`src/rtl/mod4051_residue_acc.sv`:
```
// mod4051_residue_acc
// Folds a stream of 12-bit partial residues (one per 6-bit operand chunk,
// produced by the residue LUT stage) into a single residue modulo MODULUS.
// The result is presented once the beat flagged in_last has been accepted.
//
// Ports:
//   clk, rst         clock (rising edge), asynchronous active-high reset
//   in_valid/ready   input beat handshake; in_ready depends on state only
//   in_data          partial residue
//   in_last          marks the final chunk of the operand
//   out_valid/ready  result handshake; outputs held while out_ready=0
//   out_data         final residue in [0, MODULUS-1]
//   out_count        beats accepted for the operand (wraps mod 2^CNT_W)
//   out_err          sticky out-of-range flag for the operand
//
// Optional feature macro: MOD4051_ACC_RANGE_CHECK_EN
//   defined   : in_data >= MODULUS is pre-reduced and flagged on out_err
//   undefined : in_data must be < MODULUS, out_err tied 0
module mod4051_residue_acc #(
  parameter int MODULUS = 4051,
  parameter int W       = 12,
  parameter int CNT_W   = 7
) (
  input  logic             clk,
  input  logic             rst,
  input  logic             in_valid,
  output logic             in_ready,
  input  logic [W-1:0]     in_data,
  input  logic             in_last,
  output logic             out_valid,
  input  logic             out_ready,
  output logic [W-1:0]     out_data,
  output logic [CNT_W-1:0] out_count,
  output logic             out_err
);

  localparam logic [W-1:0] MOD_W  = W'(MODULUS);
  localparam logic [W:0]   MOD_W1 = (W+1)'(MODULUS);

  typedef enum logic {ACC, DONE} state_t;

  state_t           state, state_nxt;
  logic [W-1:0]     acc;
  logic [CNT_W-1:0] cnt;
  logic [W-1:0]     d_red;
  logic [W:0]       s;
  logic [W-1:0]     acc_nxt;
  logic             accept;

  always_ff @(posedge clk or posedge rst) begin
    if (rst) state <= ACC;
    else     state <= state_nxt;
  end

  always_comb begin
    state_nxt = state;
    in_ready  = 1'b0;
    out_valid = 1'b0;
    case (state)
      ACC: begin
        in_ready = 1'b1;
        if (in_valid && in_last) state_nxt = DONE;
      end
      DONE: begin
        out_valid = 1'b1;
        if (out_ready) state_nxt = ACC;
      end
      default: state_nxt = ACC;
    endcase
  end

  assign accept = in_valid && in_ready;

`ifdef MOD4051_ACC_RANGE_CHECK_EN
  logic in_ge;
  logic err;
  logic out_err_q;

  // in_data < 2^W < 2*MODULUS, so one subtract brings it into range.
  assign in_ge = (in_data >= MOD_W);
  assign d_red = in_ge ? (in_data - MOD_W) : in_data;

  always_ff @(posedge clk or posedge rst) begin
    if (rst) begin
      err       <= 1'b0;
      out_err_q <= 1'b0;
    end else if (accept) begin
      if (in_last) begin
        out_err_q <= err | in_ge;
        err       <= 1'b0;
      end else begin
        err <= err | in_ge;
      end
    end
  end

  assign out_err = out_err_q;
`else
  assign d_red   = in_data;
  assign out_err = 1'b0;
`endif

  // Both operands are < MODULUS, so the sum is < 2*MODULUS. The subtract
  // is done at W bits: the true difference is < 2^W, so truncation is exact.
  assign s       = {1'b0, acc} + {1'b0, d_red};
  assign acc_nxt = (s >= MOD_W1) ? (s[W-1:0] - MOD_W) : s[W-1:0];

  always_ff @(posedge clk or posedge rst) begin
    if (rst) begin
      acc       <= '0;
      cnt       <= '0;
      out_data  <= '0;
      out_count <= '0;
    end else if (accept) begin
      if (in_last) begin
        out_data  <= acc_nxt;
        out_count <= cnt + CNT_W'(1);
        acc       <= '0;
        cnt       <= '0;
      end else begin
        acc <= acc_nxt;
        cnt <= cnt + CNT_W'(1);
      end
    end
  end

endmodule

```
`config.mk`:
```
export PLATFORM = asap7
export DESIGN_NAME = mod4051_residue_acc
export DESIGN_NICKNAME = d
export VERILOG_FILES = /design/src/rtl/mod4051_residue_acc.sv
export SDC_FILE = /design/constraint.sdc
export NUM_CORES = 1
export LEC_CHECK = 0
export ABC_AREA = 0
export BUFFER_PORTS_ARGS = -buffer_cell BUFx2_ASAP7_75t_R
export CORE_MARGIN = 3
export CORE_UTILIZATION = 54
export CORNER = BC
export DETAILED_ROUTE_END_ITERATION = 10
export HOLD_SLACK_MARGIN = 15.0
export PLACE_DENSITY_LB_ADDON = 0.08
export SYNTH_ARGS = -nofsm -noshare
export SYNTH_HDL_FRONTEND = slang
export SYNTH_SLANG_ARGS = --single-unit
```
`constraint.sdc`:
```
# times in ps, capacitances in fF
create_clock -name clk -period 320 [get_ports clk]
set_clock_uncertainty 5 [all_clocks]
set_input_delay 32 -clock clk [delete_from_list [all_inputs] [get_ports clk]]
set_output_delay 32 -clock clk [all_outputs]
set_load 5 [all_outputs]
```
`asap7_excerpts/config.mk`:
```
# Some lines of asap7/config.mk
# A value set with ?= is a default, which the design's own settings replace.
export DONT_USE_CELLS          = *x1p*_ASAP7* *xp*_ASAP7*
export DONT_USE_CELLS          += SDF* ICG*
export IO_PLACER_H             ?= M4
export IO_PLACER_V             ?= M5
export PLACE_DENSITY ?= 0.60
export MIN_ROUTING_LAYER       ?= M2
export MIN_CLK_ROUTING_LAYER   ?= M4
export MAX_ROUTING_LAYER       ?= M7
```
`asap7_excerpts/tech.lef`:
```
# Some lines of asap7/lef/asap7_tech_1x_201209.lef
LAYER M2
  TYPE ROUTING ;
  DIRECTION HORIZONTAL ;
  WIDTH 0.018 ;
  PITCH 0.045 0.036 ;
END M2
LAYER M3
  TYPE ROUTING ;
  DIRECTION VERTICAL ;
  PITCH 0.036 ;
  WIDTH 0.018 ;
END M3
LAYER M4
  TYPE ROUTING ;
  DIRECTION HORIZONTAL ;
  PITCH 0.048 ;
  WIDTH 0.024 ;
END M4
LAYER M5
  TYPE ROUTING ;
  DIRECTION VERTICAL ;
  PITCH 0.048 ;
  WIDTH 0.024 ;
END M5
LAYER M6
  TYPE ROUTING ;
  DIRECTION HORIZONTAL ;
  PITCH 0.064 ;
  WIDTH 0.032 ;
END M6
LAYER M7
  TYPE ROUTING ;
  DIRECTION VERTICAL ;
  PITCH 0.064 ;
  WIDTH 0.032 ;
  TYPE ROUTING ;
  DIRECTION VERTICAL ;
END M7
# Some lines of asap7/lef/asap7sc7p5t_28_R_1x_220121a.lef
SITE asap7sc7p5t
  CLASS CORE ;
  SIZE 0.054 BY 0.270 ;
END asap7sc7p5t
```
`asap7_excerpts/setRC.tcl`:
```
# Some lines of asap7/setRC.tcl
# kohm/um and fF/um, for estimates until the routed wires are extracted.
set_layer_rc -layer M2 -resistance 4.62311E-02 -capacitance 1.84542E-01
set_layer_rc -layer M3 -resistance 3.63251E-02 -capacitance 1.53955E-01
set_layer_rc -layer M4 -resistance 2.03083E-02 -capacitance 1.89434E-01
set_layer_rc -layer M5 -resistance 1.93005E-02 -capacitance 1.71593E-01
set_layer_rc -layer M6 -resistance 1.18619E-02 -capacitance 1.76146E-01
set_layer_rc -layer M7 -resistance 1.25311E-02 -capacitance 1.47030E-01
set_wire_rc -signal -resistance 3.23151E-02 -capacitance 1.73323E-01
set_wire_rc -clock -resistance 5.13971E-02 -capacitance 1.44549E-01
```
`asap7_excerpts/cells.lib`:
```
/* Parts of the Liberty data used for synthesis and timing (excerpt, values as in the source).
   Cells: for some kinds of gate, the type with the most instances after synthesis of run 1. Some
   cells of the worst setup path after synthesis of run 1 are included. Some of that path's arcs
   have their delay table, with only the index points near the path's slews and loads. Where several
   tables fit an arc's edges, the slowest sets its delay; tables that set no delay on this path are
   left out. The other tables are samples, cut to their first index points. All files have the units
   and conditions of the first. Other cells, attributes and tables are omitted. */
/* asap7/lib/NLDM/asap7sc7p5t_AO_RVT_FF_nldm_211120.lib.gz */
library (asap7sc7p5t_AO_RVT_FF_nldm_211120) {
  delay_model : table_lookup;
  capacitive_load_unit (1,ff);
  leakage_power_unit : "1pW";
  time_unit : "1ps";
  voltage_unit : "1V";
  nom_temperature : 0;
  nom_voltage : 0.77;
  operating_conditions (PVT_0P77V_0C) {
    process : 1;
    temperature : 0;
    voltage : 0.77;
  }
  lu_table_template (delay_template_7x7_x1) {
    variable_1 : input_net_transition;
    variable_2 : total_output_net_capacitance;
  }
  cell (AO21x1_ASAP7_75t_R) {
    area : 0.08748;
    leakage_power () {
      value : 82.0151;
    }
    pin (Y) {
      direction : output;
      function : "(A1 * A2) + (B)";
      max_capacitance : 46.08;
    }
    pin (A1) {
      direction : input;
      capacitance : 0.620008;
    }
    pin (A2) {
      direction : input;
      capacitance : 0.634173;
    }
    pin (B) {
      direction : input;
      capacitance : 0.634463;
    }
  }
  cell (AO31x2_ASAP7_75t_R) {
    area : 0.23328;
    pin (Y) {
      direction : output;
      function : "(A1 * A2 * A3) + (B)";
      max_capacitance : 92.16;
      timing () {
        related_pin : "A1";
        timing_sense : positive_unate;
        timing_type : combinational;
        cell_rise (delay_template_7x7_x1) {
          index_1 ("10, 20, 40");
          index_2 ("1.44, 2.88, 5.76");
          values ( \
            "16.7614, 19.3147, 23.635", \
            "19.2428, 21.7983, 26.1826", \
            "22.7915, 25.3844, 29.8431" \
          );
        }
      }
    }
    pin (A1) {
      direction : input;
      capacitance : 1.23661;
    }
    pin (A2) {
      direction : input;
      capacitance : 1.15767;
    }
    pin (A3) {
      direction : input;
      capacitance : 1.1476;
    }
    pin (B) {
      direction : input;
      capacitance : 0.995971;
    }
  }
}
/* asap7/lib/NLDM/asap7sc7p5t_INVBUF_RVT_FF_nldm_220122.lib.gz */
library (asap7sc7p5t_INVBUF_RVT_FF_nldm_211120) {
  lu_table_template (delay_template_7x7_x1) {
    variable_1 : input_net_transition;
    variable_2 : total_output_net_capacitance;
  }
  power_lut_template (power_template_7x7_x1) {
    variable_1 : input_transition_time;
    variable_2 : total_output_net_capacitance;
  }
  cell (BUFx3_ASAP7_75t_R) {
    area : 0.08748;
    pin (Y) {
      direction : output;
      function : "A";
      max_capacitance : 92.16;
      timing () {
        related_pin : "A";
        timing_sense : positive_unate;
        timing_type : combinational;
        cell_rise (delay_template_7x7_x1) {
          index_1 ("5, 10, 20");
          index_2 ("2.88, 5.76, 11.52");
          values ( \
            "13.2707, 16.1685, 21.4832", \
            "14.7776, 17.6644, 22.9715", \
            "17.495, 20.3944, 25.6585" \
          );
        }
      }
    }
    pin (A) {
      direction : input;
      capacitance : 0.693513;
    }
  }
  cell (INVx1_ASAP7_75t_R) {
    area : 0.04374;
    leakage_power () {
      value : 32.6162;
    }
    pin (Y) {
      direction : output;
      function : "!A";
      max_capacitance : 46.08;
      internal_power () {
        related_pin : "A";
        rise_power (power_template_7x7_x1) {
          index_1 ("5, 10");
          index_2 ("0.72, 1.44");
          values ( \
            "0.156114, 0.160783", \
            "0.150311, 0.153121" \
          );
        }
      }
    }
    pin (A) {
      direction : input;
      capacitance : 0.683716;
    }
  }
}
/* asap7/lib/NLDM/asap7sc7p5t_OA_RVT_FF_nldm_211120.lib.gz */
library (asap7sc7p5t_OA_RVT_FF_nldm_211120) {
  lu_table_template (delay_template_7x7_x1) {
    variable_1 : input_net_transition;
    variable_2 : total_output_net_capacitance;
  }
  cell (OA211x2_ASAP7_75t_R) {
    area : 0.11664;
    pin (Y) {
      direction : output;
      function : "(A1 * B * C) + (A2 * B * C)";
      max_capacitance : 92.16;
      timing () {
        related_pin : "A1";
        timing_sense : positive_unate;
        timing_type : combinational;
        cell_rise (delay_template_7x7_x1) {
          index_1 ("5, 10, 20");
          index_2 ("1.44, 2.88");
          values ( \
            "19.359, 22.2435", \
            "20.7787, 23.5675", \
            "23.5121, 26.3686" \
          );
        }
      }
    }
    pin (A1) {
      direction : input;
      capacitance : 0.541166;
    }
    pin (A2) {
      direction : input;
      capacitance : 0.570419;
    }
    pin (B) {
      direction : input;
      capacitance : 0.437017;
    }
    pin (C) {
      direction : input;
      capacitance : 0.447261;
    }
  }
}
/* asap7/lib/NLDM/asap7sc7p5t_SIMPLE_RVT_FF_nldm_211120.lib.gz */
library (asap7sc7p5t_SIMPLE_RVT_FF_nldm_250407) {
  lu_table_template (delay_template_7x7) {
    variable_1 : input_net_transition;
    variable_2 : total_output_net_capacitance;
  }
  cell (AND2x2_ASAP7_75t_R) {
    area : 0.08748;
    cell_leakage_power : 91.3895;
    leakage_power () {
      value : 91.3895;
    }
    pin (Y) {
      direction : output;
      function : "(A * B)";
      max_capacitance : 92.16;
    }
    pin (A) {
      direction : input;
      capacitance : 0.565527;
    }
    pin (B) {
      direction : input;
      capacitance : 0.577011;
    }
  }
  cell (AND3x1_ASAP7_75t_R) {
    area : 0.08748;
    pin (Y) {
      direction : output;
      function : "(A * B * C)";
      max_capacitance : 46.08;
      timing () {
        related_pin : "C";
        timing_sense : positive_unate;
        timing_type : combinational;
        cell_rise (delay_template_7x7) {
          index_1 ("5, 10, 20");
          index_2 ("0.72, 1.44, 2.88");
          values ( \
            "17.1344, 19.7394, 24.1915", \
            "17.804, 20.4043, 24.8589", \
            "19.0026, 21.6116, 26.0782" \
          );
        }
      }
    }
    pin (A) {
      direction : input;
      capacitance : 0.653322;
    }
    pin (B) {
      direction : input;
      capacitance : 0.612447;
    }
    pin (C) {
      direction : input;
      capacitance : 0.645417;
    }
  }
  cell (FAx1_ASAP7_75t_R) {
    area : 0.20412;
    pin (CON) {
      direction : output;
      function : "(!A * !B) + (!A * !CI) + (!B * !CI)";
      max_capacitance : 46.08;
      timing () {
        related_pin : "CI";
        timing_sense : negative_unate;
        timing_type : combinational;
        when : "(!A * B)";
        cell_rise (delay_template_7x7) {
          index_1 ("10, 20");
          index_2 ("1.44, 2.88");
          values ( \
            "18.8075, 26.4331", \
            "21.8717, 29.5052" \
          );
        }
      }
    }
    pin (SN) {
      direction : output;
      function : "(A * B * !CI) + (A * !B * CI) + (!A * B * CI) + (!A * !B * !CI)";
      max_capacitance : 46.08;
    }
    pin (A) {
      direction : input;
      capacitance : 2.04328;
    }
    pin (B) {
      direction : input;
      capacitance : 2.24198;
    }
    pin (CI) {
      direction : input;
      capacitance : 1.65129;
    }
  }
  cell (NAND2x1_ASAP7_75t_R) {
    area : 0.08748;
    pin (Y) {
      direction : output;
      function : "(!A) + (!B)";
      max_capacitance : 46.08;
      timing () {
        related_pin : "A";
        timing_sense : negative_unate;
        timing_type : combinational;
        cell_rise (delay_template_7x7) {
          index_1 ("10, 20");
          index_2 ("2.88, 5.76");
          values ( \
            "15.3268, 23.0008", \
            "18.764, 26.4519" \
          );
        }
      }
    }
    pin (A) {
      direction : input;
      capacitance : 1.07898;
    }
    pin (B) {
      direction : input;
      capacitance : 1.08055;
    }
  }
  cell (XNOR2x2_ASAP7_75t_R) {
    area : 0.16038;
    pin (Y) {
      direction : output;
      function : "(A * B) + (!A * !B)";
      max_capacitance : 92.16;
      timing () {
        related_pin : "B";
        timing_sense : non_unate;
        timing_type : combinational;
        cell_rise (delay_template_7x7) {
          index_1 ("20, 40, 80");
          index_2 ("1.44, 2.88");
          values ( \
            "24.3823, 26.647", \
            "27.984, 30.251", \
            "33.1852, 35.4639" \
          );
        }
      }
    }
    pin (A) {
      direction : input;
      capacitance : 1.08224;
    }
    pin (B) {
      direction : input;
      capacitance : 1.01434;
    }
  }
}
/* asap7/lib/NLDM/asap7sc7p5t_SEQ_RVT_FF_nldm_220123.lib */
library (asap7sc7p5t_SEQ_RVT_FF_nldm_220123) {
  power_lut_template (passive_power_template_7x1) {
    variable_1 : input_transition_time;
  }
  cell (DFFASRHQNx1_ASAP7_75t_R) {
    area : 0.37908;
    leakage_power () {
      value : 190.671;
    }
    pin (QN) {
      direction : output;
      function : "IQN";
      max_capacitance : 46.08;
    }
    pin (CLK) {
      direction : input;
      capacitance : 0.503152;
      internal_power () {
        when : "(!D * !RESETN * !SETN * !QN)";
        rise_power (passive_power_template_7x1) {
          index_1 ("5, 10, 20");
          values ( \
            "0.3345, 0.32966, 0.324972" \
          );
        }
      }
    }
    pin (D) {
      direction : input;
      capacitance : 0.623429;
    }
    pin (RESETN) {
      direction : input;
      capacitance : 0.802909;
    }
    pin (SETN) {
      direction : input;
      capacitance : 1.16446;
    }
    ff (IQN,IQNN) {
      clear : "!SETN";
      clocked_on : "CLK";
      next_state : "!D";
      preset : "!RESETN";
    }
  }
}
```
[After elaboration in Yosys (flattened, before gate mapping)]
Cells that the tools add are included.
Word-level totals
  bits in registers: 39
  input port bits: 17
Operators by class
  $add $sub $neg: 3
  $lt $le $gt $ge: 1
  multiplexer cells: 8
  bitwise logic cells: 1
  reduce and logical (&&, ||, !) cells: 3
Operators by type and width (count)
  two-way mux 12 bit: 2
  adder 12 x 12 -> 13 bit: 1
  >= comparator 13 x 12 -> 1 bit (second input constant): 1
  subtractor 12 bit (second input constant): 1
  adder 7 x 1 -> 7 bit (second input constant): 1
  two-way mux 7 bit: 1
  two-way mux 1 bit: 4
  logical AND 1 bit: 2
  one-hot mux 1 bit (2 select lines): 1
  AND reduction 2 bit: 1
  NOT 1 bit: 1

[Longest topological paths before layout]
Gate-level depths: netlist of run 1.
  word-level depth: 4
  depth in mapped cells: 13
  gate-level depth less buffers: 11

[Least setup slack after synthesis of run 1]
OpenSTA, ideal clock, no wires.
  kind: register to register
  start: reg acc[0]
  end: reg out_data[5]
  data arrival time: 300.8 ps
  required time: 300.2 ps
  setup slack: -0.6 ps
  cell stages (with the launch flop): 14
  period minus slack after synthesis: 320.6 ps
  cells stage by stage: DFFASRHQNx1 > INVx1 > NAND2x1 > FAx1 > XNOR2x2 > XNOR2x2 > NAND2x1 > OA21x2 > OA211x2 > BUFx3 > AO31x2 > BUFx3 > AND3x1 > OA31x2
On the way
  longest elaborated chain between the ends: 3
  elaborated cells between the ends (all ways): 4
  those cells by class: add/sub (2); order compare (1); mux (1)
RTL lines
  start: declaration: RTL line 43  | logic [W-1:0] acc;
  start signal: assignment: RTL line 121  | acc <= acc_nxt;
  adder 12 x 12 -> 13 bit *: RTL line 105  | assign s = {1'b0, acc} + {1'b0, d_red};
  subtractor 12 bit / >= comparator 13 x 12 -> 1 bit (equally long branches): RTL line 106  | assign acc_nxt = (s >= MOD_W1) ? (s[W-1:0] - MOD_W) : s[W-1:0];
  two-way mux 12 bit *: RTL line 106
  end signal: assignment: RTL line 116  | out_data <= acc_nxt;
  end: declaration: RTL line 32  | output logic [W-1:0] out_data,
Mark *: on every way between the ends. The rest lies on a longest branch, timed or not.
A chain may end at the register's enable or synchronous reset.

[Worst setup path in the final report of run 1]
  start: reg acc[0]
  end: reg acc[4]
On the way
  longest elaborated chain between the ends: 4
  elaborated cells between the ends (all ways): 5
  those cells by class: add/sub (2); order compare (1); mux (2)
RTL lines
  adder 12 x 12 -> 13 bit *: RTL line 105
  subtractor 12 bit / >= comparator 13 x 12 -> 1 bit (equally long branches): RTL line 106
  two-way mux 12 bit *: RTL line 106
  two-way mux 12 bit *: RTL line 115  | if (in_last) begin
Marks and branches as above.

[Use of the excerpt's cells after synthesis of run 1]
Cells by type
  INVx1: count 46, area 2.012 µm²
  DFFASRHQNx1: count 39, area 14.784 µm²
  AND2x2: count 17, area 1.487 µm²
  AND3x1: count 17, area 1.487 µm²
  AO21x1: count 17, area 1.487 µm²
  NAND2x1: count 14, area 1.225 µm²
  XNOR2x2: count 11, area 1.764 µm²
  AO31x2: count 7, area 1.633 µm²
  OA211x2: count 7, area 0.816 µm²
  BUFx3: count 2, area 0.175 µm²
  FAx1: count 1, area 0.204 µm²
  other types (35): count 162, area 19.202 µm²
  all cells: count 340, area 46.277 µm²

[Slew, load and delay along the worst setup path after synthesis of run 1]
OpenSTA, ideal clock, no wires.
Start of the path
  kind: register to register
  clock arrival at the launching flip-flop: 0.0 ps
Arc by arc
  DFFASRHQNx1: timing arc CLK to QN, edge in and out rise to fall, input transition 0.0 ps, load 2.34 fF, arc delay 42.9 ps, arrival at the output 42.9 ps
  INVx1: timing arc A to Y, edge in and out fall to rise, input transition 23.9 ps, load 1.64 fF, arc delay 13.0 ps, arrival at the output 55.9 ps
  NAND2x1: timing arc A to Y, edge in and out rise to fall, input transition 15.9 ps, load 1.65 fF, arc delay 9.5 ps, arrival at the output 65.3 ps
  FAx1: timing arc CI to CON, edge in and out fall to rise, input transition 11.4 ps, load 2.09 fF, arc delay 22.7 ps, arrival at the output 88.0 ps
  XNOR2x2: timing arc B to Y, edge in and out rise to rise, input transition 43.7 ps, load 1.01 fF, arc delay 27.8 ps, arrival at the output 115.8 ps
  XNOR2x2: timing arc B to Y, edge in and out rise to fall, input transition 8.5 ps, load 3.08 fF, arc delay 28.3 ps, arrival at the output 144.1 ps
  NAND2x1: timing arc A to Y, edge in and out fall to rise, input transition 13.0 ps, load 4.67 fF, arc delay 21.1 ps, arrival at the output 165.2 ps
  OA21x2: timing arc A2 to Y, edge in and out rise to rise, input transition 33.3 ps, load 1.80 fF, arc delay 22.4 ps, arrival at the output 187.7 ps
  OA211x2: timing arc A1 to Y, edge in and out rise to rise, input transition 10.3 ps, load 0.69 fF, arc delay 19.4 ps, arrival at the output 207.1 ps
  BUFx3: timing arc A to Y, edge in and out rise to rise, input transition 8.0 ps, load 5.08 fF, arc delay 16.4 ps, arrival at the output 223.5 ps
  AO31x2: timing arc A1 to Y, edge in and out rise to rise, input transition 13.4 ps, load 1.88 fF, arc delay 18.4 ps, arrival at the output 241.8 ps
  BUFx3: timing arc A to Y, edge in and out rise to rise, input transition 11.3 ps, load 7.68 fF, arc delay 19.8 ps, arrival at the output 261.6 ps
  AND3x1: timing arc C to Y, edge in and out rise to rise, input transition 18.4 ps, load 0.97 fF, arc delay 19.7 ps, arrival at the output 281.3 ps
  OA31x2: timing arc A2 to Y, edge in and out rise to rise, input transition 10.9 ps, load 0.62 fF, arc delay 19.5 ps, arrival at the output 300.8 ps
End of the path
  data arrival time: 300.8 ps
  required time: 300.2 ps
  setup slack: -0.6 ps

==> impl_metrics.py, run 1 <==
metrics = {
    "run_status": {
        "status": "finished, final reports clean",
    },
    "pwr": {
        "powerDensity_nw_per_um2": 30500,
        "peakVddDrop_v": 0.00719,
        "power_switching_uw": 773,
        "p_int_uw": 875,
        "p_sw_frac": 0.469,
        "p_seq_frac": 0.207,
        "p_clk_frac": 0.073,
        "p_comb_frac": 0.721,
        "cellLeakagePower_nw": 27.8,
    },
    "global_route": {
        "grt_pass1_vias": 3023,
        "grt_pass1_wl_mm": 1.49,
        "grt_max_degree": 21,
        "grt_overflow": 0,
        "grt_usage": 0.0482,
    },
    "worst_setup_path": {
        "startpoint_type": "flop",
        "cp.required_ps": 352,
        "cp_slowest_cell": "DFFASRHQNx1",
        "path_buf_inv": 1,
        "path_cells": "INVx1, NAND2x1, FAx1, MAJx2, OA211x2, OR2x2, XNOR2x1, OR3x1, OA31x2, OR3x1, AO32x1",
        "path_class": "reg2reg",
        "endpoint_kind": "flop",
        "cp_top_family": "simple AND/OR/NAND/NOR gates",
        "slowest_delay_ps": 46,
        "arrival_ps": 342,
        "worstPathMaxFanout": 7,
        "path_common_cell": "OR3x1",
    },
    "logic_synthesis": {
        "yosys_warnings": 1,
        "netlist_area_um2": 46.3,
        "ys_seq_elements": 39,
        "syn_avg_cell_area_um2": 0.136,
        "ys_seq_area_frac": 0.319,
        "synthCells": 340,
        "synth_ff_type": "DFFASRHQNx1",
        "async_flop_share": 1.00,
        "ys_types": 46,
    },
    "cells_and_area": {
        "most-common-layout-cells": "BUFx2 (47), INVx1 (46), DFFASRHQNx1 (39), TIEHIx1 (39)",
        "fin_cells": 493,
        "final_common_cell": "BUFx2",
        "fin_nets": 444,
        "drive_above_1_share": 0.365,
        "num_antenna_cells": 0,
        "area_delta_synth_final_pct": 17.0,
    },
    "clock_tree": {
        "cts_buffer_depth": 2,
        "cts_tree": "done",
        "numCtsBuffers": 5,
        "clk_pin_slew_worst_paths_ps": 28,
        "clockRootBuffer": "BUFx2",
        "clk_latency_ps": 39,
        "cts_sinks": 39,
        "h-tree-depth": 2,
    },
    "detailed_routing": {
        "post_drt_wl_per_cell_um": 1.93,
        "wl_m2_um": 356,
        "route.vias.total": 3456,
        "wirelength_um": 952,
        "wl_m4_um": 95,
        "ant_nets": 0,
        "first_iter_violations": 84,
        "dr.pass1.iters": 4,
        "avgViaCountPerCell": 7.01,
        "wl_m3_um": 457,
        "drc": 0,
    },
    "min_path": {
        "hp-class": "in2async",
    },
    "placed_design": {
        "place_ws_ps": 7.69,
        "gp_congestion": 0.563,
        "dp_hpwl_um": 749,
        "dp_cells": 476,
        "io_buffers": 37,
    },
    "die": {
        "initial_core_util": 0.566,
        "coreArea_um2": 81.8,
        "die_h_um": 15.3,
        "ioPinCount": 39,
        "die_area_um2": 233,
        "rows": 33,
        "die_x_um": 15.3,
    },
    "sta": {
        "max_slew.worst_pin.slew_ps": 130,
        "slew_headroom": 0.594,
        "setup_ws_ps": 10.1,
        "fin_crit_sh": 0.968,
        "fin_crit_ps": 310,
        "drv_slew": 0,
        "hold_viol": 0,
        "fin_setup_tns_ps": 0,
        "setup_viol_count_final": 0,
        "rsz0062_at_grt": "no",
        "fmax_mhz": 3230,
    },
    "run": {
        "maxCapViolations": 0,
    },
}
## cells in the mapped netlist (2+ instances only)
library cell	instances	area, um2
OA211x2	7	0.816
INVx1	46	2.01
AO32x1	9	1.05
XNOR2x1	6	1.05
OR3x1	14	1.22
DFFASRHQNx1	39	14.8
BUFx3	2	0.175
OA21x2	12	1.22
AND4x1	4	0.408
AOI211x1	4	0.700
OR2x2	13	1.14
NOR2x1	17	1.49
AOI21x1	8	0.933
BUFx2	10	0.729
XOR2x2	8	1.28
NAND2x1	14	1.22
OAI22x1	6	0.875
AO31x2	7	1.63
XNOR2x2	11	1.76
AO22x1	5	0.656
AO221x1	3	0.437
OA31x2	6	1.31
AND3x1	17	1.49
MAJx2	3	0.394
NAND3x1	2	0.321
OAI21x1	15	1.75
AO21x1	17	1.49
AND2x2	17	1.49
## worst min-delay path: stages
cell	delay (ps)
BUFx2	10
BUFx2	12
INVx1	45
## routing by layer
layer	vias up	part of all wire	track usage
M2	1925	0.37	0.108
M5	0	0.045	0.0163
M1	1316	-	-
M6	0	0	0
M4	30	0.10	0.0189
M7	-	0	0
M3	185	0.48	0.0912
## timing repair
| item | 4_1_cts | 5_1_grt |
|---|---|---|
| setup buffers | 0 | 2 |
| endpoints found under the setup margin | 0 | 9 |
| hold endpoints to repair | 8 | 0 |
| resized for setup | 0 | 1 |
| hold buffers | 5 | 0 |
## per-stage QoR
stage	cell area, um2	hold WS [ps]	power [mW]	util
2_1_floorplan	48.0	22.7	1.35	-
6_report	54.1	21.4	1.65	0.662
4_1_cts	53.5	21.7	1.62	0.654
3_3_place_gp	52.3	32.8	1.49	0.639
5_1_grt	54.1	21.9	1.71	0.662
3_5_place_dp	52.3	33.2	1.49	0.639
## cells by family after synthesis
logic type,Yosys count,share of synthesized area
buffers and inverters,61,0.0693
AO/OA/AOI/OAI,107,0.307
adder cells (fa/ha/maj),4,0.0129
other,2,0.00189
AND/OR/NAND/NOR,102,0.200
XOR/XNOR,25,0.0885
flip-flops,39,0.319
## power groups by stage
stage,clock network [mW],registers [mW],logic (mW)
finish,0.120,0.340,1.19
global route,0.128,0.345,1.24
CTS,0.122,0.341,1.15
detailed placement,0,0.347,1.14
global placement,0,0.346,1.14
floorplan,0,0.334,1.01
## area by class of cell
cell class | instances | area (um2)
tie cells | 40 | 1.75
inverters | 48 | 2.16
well taps | 66 | 1.92
fillers | 437 | 27.7
flip-flops and latches | 39 | 14.8
repair buffers | 52 | 3.94
clock buffers | 7 | 0.773
clock inverters | 1 | 0.0729
multi-input cells | 240 | 28.7
## state kept, by name, summed over array words and instances, names as in the netlist
signal,cells
acc,12
out_data,12
cnt,7
out_count,7
state,1
## final timing paths
path | start | endpoint | slack [ps] | cells past startpoint
max | acc[0] | acc[4] | 10 | 11
min | rst | out_count[0] | 21 | 3
max reg2reg | acc[0] | acc[4] | 10 | 11
min reg2reg | out_count[4] | out_count[4] | 34 | 1
max in group asynchronous | rst | cnt[2] | 214 | 4
min in group clk | in_valid | acc[2] | 23 | 3
Note: power is estimated with default switching activity, not from simulation.
==> inputs of run 2 (changes only) <==
==> config.mk (replaced) <==
export PLATFORM = asap7
export DESIGN_NAME = mod4051_residue_acc
export DESIGN_NICKNAME = d
export VERILOG_FILES = /design/src/rtl/mod4051_residue_acc.sv
export SDC_FILE = /design/constraint.sdc
export NUM_CORES = 1
export LEC_CHECK = 0
export BUFFER_PORTS_ARGS = -buffer_cell BUFx2_ASAP7_75t_R
export CELL_PAD_IN_SITES_DETAIL_PLACEMENT = 1
export CELL_PAD_IN_SITES_GLOBAL_PLACEMENT = 2
export CORE_MARGIN = 3
export CORE_UTILIZATION = 36
export CORNER = BC
export DETAILED_ROUTE_END_ITERATION = 10
export HOLD_SLACK_MARGIN = 15.0
export PLACE_DENSITY = 0.85
export SYNTH_ARGS = -nofsm -noshare
export SYNTH_HDL_FRONTEND = slang
export SYNTH_SLANG_ARGS = --single-unit
==> run 2 against run 1 <==
Against the previous run:
- sequential share of layout area fell by 0.41 points
- utilization fell by 22 points
- setup slack got worse by 2.7 ps
- fmax fell by 0.88%
- critical path depth fell by 3
- non-clock buffer count rose by 3
- final area rose by 1.5%
- count of clock-buffer cells in the layout rose by 1
- first-iteration DRC count rose by 2.4%
- clock power rose by 8%
- routed wire length rose by 10%
- combinational power barely moved
- largest power group unchanged
==> impl_metrics.py, run 2 (synthesis results as in run 1) <==
metrics = {
    "cells_and_area": {
        "final_common_cell": "INVx1",
        "reg_top3": "acc (12), out_data (12)",
        "num_antenna_cells": 0,
        "area_delta_synth_final_pct": 18.7,
        "utilization": 0.440,
        "nFillCells": 835,
        "fin_nets": 446,
        "drive_above_1_share": 0.371,
        "most-common-layout-cells": "INVx1 (46), BUFx2 (43), DFFASRHQNx1 (39), TIEHIx1 (39)",
    },
    "die": {
        "die_area_um2": 301,
        "die_h_um": 17.3,
        "initial_core_util": 0.370,
        "die_x_um": 17.3,
        "rows": 41,
        "ioPinCount": 39,
        "coreArea_um2": 125,
    },
    "detailed_routing": {
        "ant_nets": 0,
        "drc": 0,
        "route.vias.total": 3392,
        "first_iter_violations": 86,
        "dr.pass1.iters": 4,
        "wirelength_mm": 1.05,
        "avgViaCountPerCell": 6.64,
        "post_drt_wl_per_cell_um": 2.06,
    },
    "clock_tree": {
        "h-tree-depth": 2,
        "cts_tree": "done",
        "cts_sinks": 39,
        "numCtsBuffers": 5,
        "clk_pin_slew_worst_paths_ps": 17,
        "clockRootBuffer": "BUFx4",
        "clk_latency_ps": 42,
        "cts_buffer_depth": 2,
    },
    "sta": {
        "rsz0062_at_grt": "yes",
        "setup_viol_count_final": 0,
        "hold_viol": 0,
        "fin_crit_sh": 0.977,
        "drv_slew": 0,
        "hold_slack_ps": 20.4,
        "fin_setup_tns_ps": 0,
        "fin_crit_ps": 313,
        "max_slew.worst_pin.slew_ps": 112,
        "fmax_mhz": 3200,
        "slew_headroom": 0.650,
    },
    "worst_setup_path": {
        "worstPathMaxFanout": 7,
        "path_buf_inv": 0,
        "endpoint_kind": "flop",
        "path_class": "reg2reg",
        "startpoint_type": "flop",
        "cp_slowest_cell": "DFFASRHQNx1",
        "arrival_ps": 346,
        "cp_top_family": "compound AO/OA/AOI/OAI gates",
        "path_cells": "OA211x2, AOI211x1, AO22x2, AOI211x1, OR3x1, OA31x2, OR3x1, AO32x1",
        "slowest_delay_ps": 58,
        "cp.required_ps": 353,
    },
    "global_route": {
        "grt_max_degree": 40,
        "grt_usage": 0.0415,
        "grt_overflow": 0,
        "grt_pass1_wl_mm": 1.65,
        "grt_pass1_vias": 3287,
    },
    "pwr": {
        "p_sw_frac": 0.463,
        "p_clk_frac": 0.078,
        "cellLeakagePower_nw": 28.2,
        "peakVddDrop_v": 0.00785,
        "power_switching_uw": 772,
        "p_seq_frac": 0.205,
        "p_int_uw": 896,
        "p_comb_frac": 0.717,
        "powerDensity_nw_per_um2": 30400,
    },
    "placed_design": {
        "io_buffers": 37,
        "dp_hpwl_um": 827,
        "gp_congestion": 0.513,
    },
    "run_status": {
        "status": "finished, final reports clean",
    },
    "min_path": {
        "hp-class": "in2async",
    },
    "run": {
        "maxCapViolations": 0,
    },
}
-- run 2: what timing repair did --
action	CTS	global route
setup buffers	0	7
hold buffers	5	0
hold endpoints to repair	19	0
endpoints found under the setup margin	0	12
resized for setup	0	2
-- run 2: routing by layer --
| layer | track usage | up-vias | wire length (um) |
|---|---|---|---|
| M1 | - | 1316 | - |
| M2 | 0.0896 | 1910 | 410 |
| M3 | 0.0837 | 132 | 520 |
| M4 | 0.0143 | 34 | 76 |
| M5 | 0.0134 | 0 | 43 |
| M6 | 0 | 0 | 0 |
| M7 | 0 | - | 0 |
-- run 2: worst paths after layout --
path	startpoint	end	slack, ps	cells past startpoint
worst max-delay path	acc[1]	acc[2]	7	8
worst min-delay path	rst	out_count[1]	20	4
worst max register to register	acc[1]	acc[2]	7	8
worst min register to register	out_count[4]	out_count[4]	33	1
max in group asynchronous	rst	out_data[5]	260	4
min in group clk	in_valid	cnt[3]	22	3
-- run 2: through the flow --
stage | area [um2] | std cells | setup slack, ps | power [mW]
after detailed placement | 52.6 | 490 | 4.73 | 1.49
after floorplan | 48.0 | 378 | 5.97 | 1.35
after global placement | 52.6 | 490 | 9.30 | 1.48
after global routing | 54.9 | 511 | -1.65 | 1.74
after CTS | 53.9 | 503 | 1.79 | 1.62
final | 54.9 | 511 | 7.34 | 1.67
-- run 2: worst reg2reg max path, stage delays in order (launching register included) --
cell and delay (ps):
DFFASRHQNx1 58, OA211x2 39, AOI211x1 24, AO22x2 33
AOI211x1 30, OR3x1 36, OA31x2 30, OR3x1 30
AO32x1 25
-- run 2: layout make-up --
| cell class | count | area, um2 | share of cell area |
|---|---|---|---|
| multi-input combinational | 239 | 28.7 | 0.522 |
| sequential | 39 | 14.8 | 0.269 |
| timing repair buffer | 55 | 4.26 | 0.0775 |
| tap | 82 | 2.39 | 0.0435 |
| inverter | 48 | 2.16 | 0.0393 |
| tie | 40 | 1.75 | 0.0318 |
| clock buffer | 8 | 0.933 | 0.0170 |
-- run 2: power by group through the flow --
stage	combinational [mW]	sequential, mW	clock (mW)
after CTS	1.15	0.344	0.133
after floorplan	1.01	0.334	0
final	1.20	0.342	0.130
after detailed placement	1.14	0.349	0
after global routing	1.25	0.348	0.138
after global placement	1.13	0.347	0
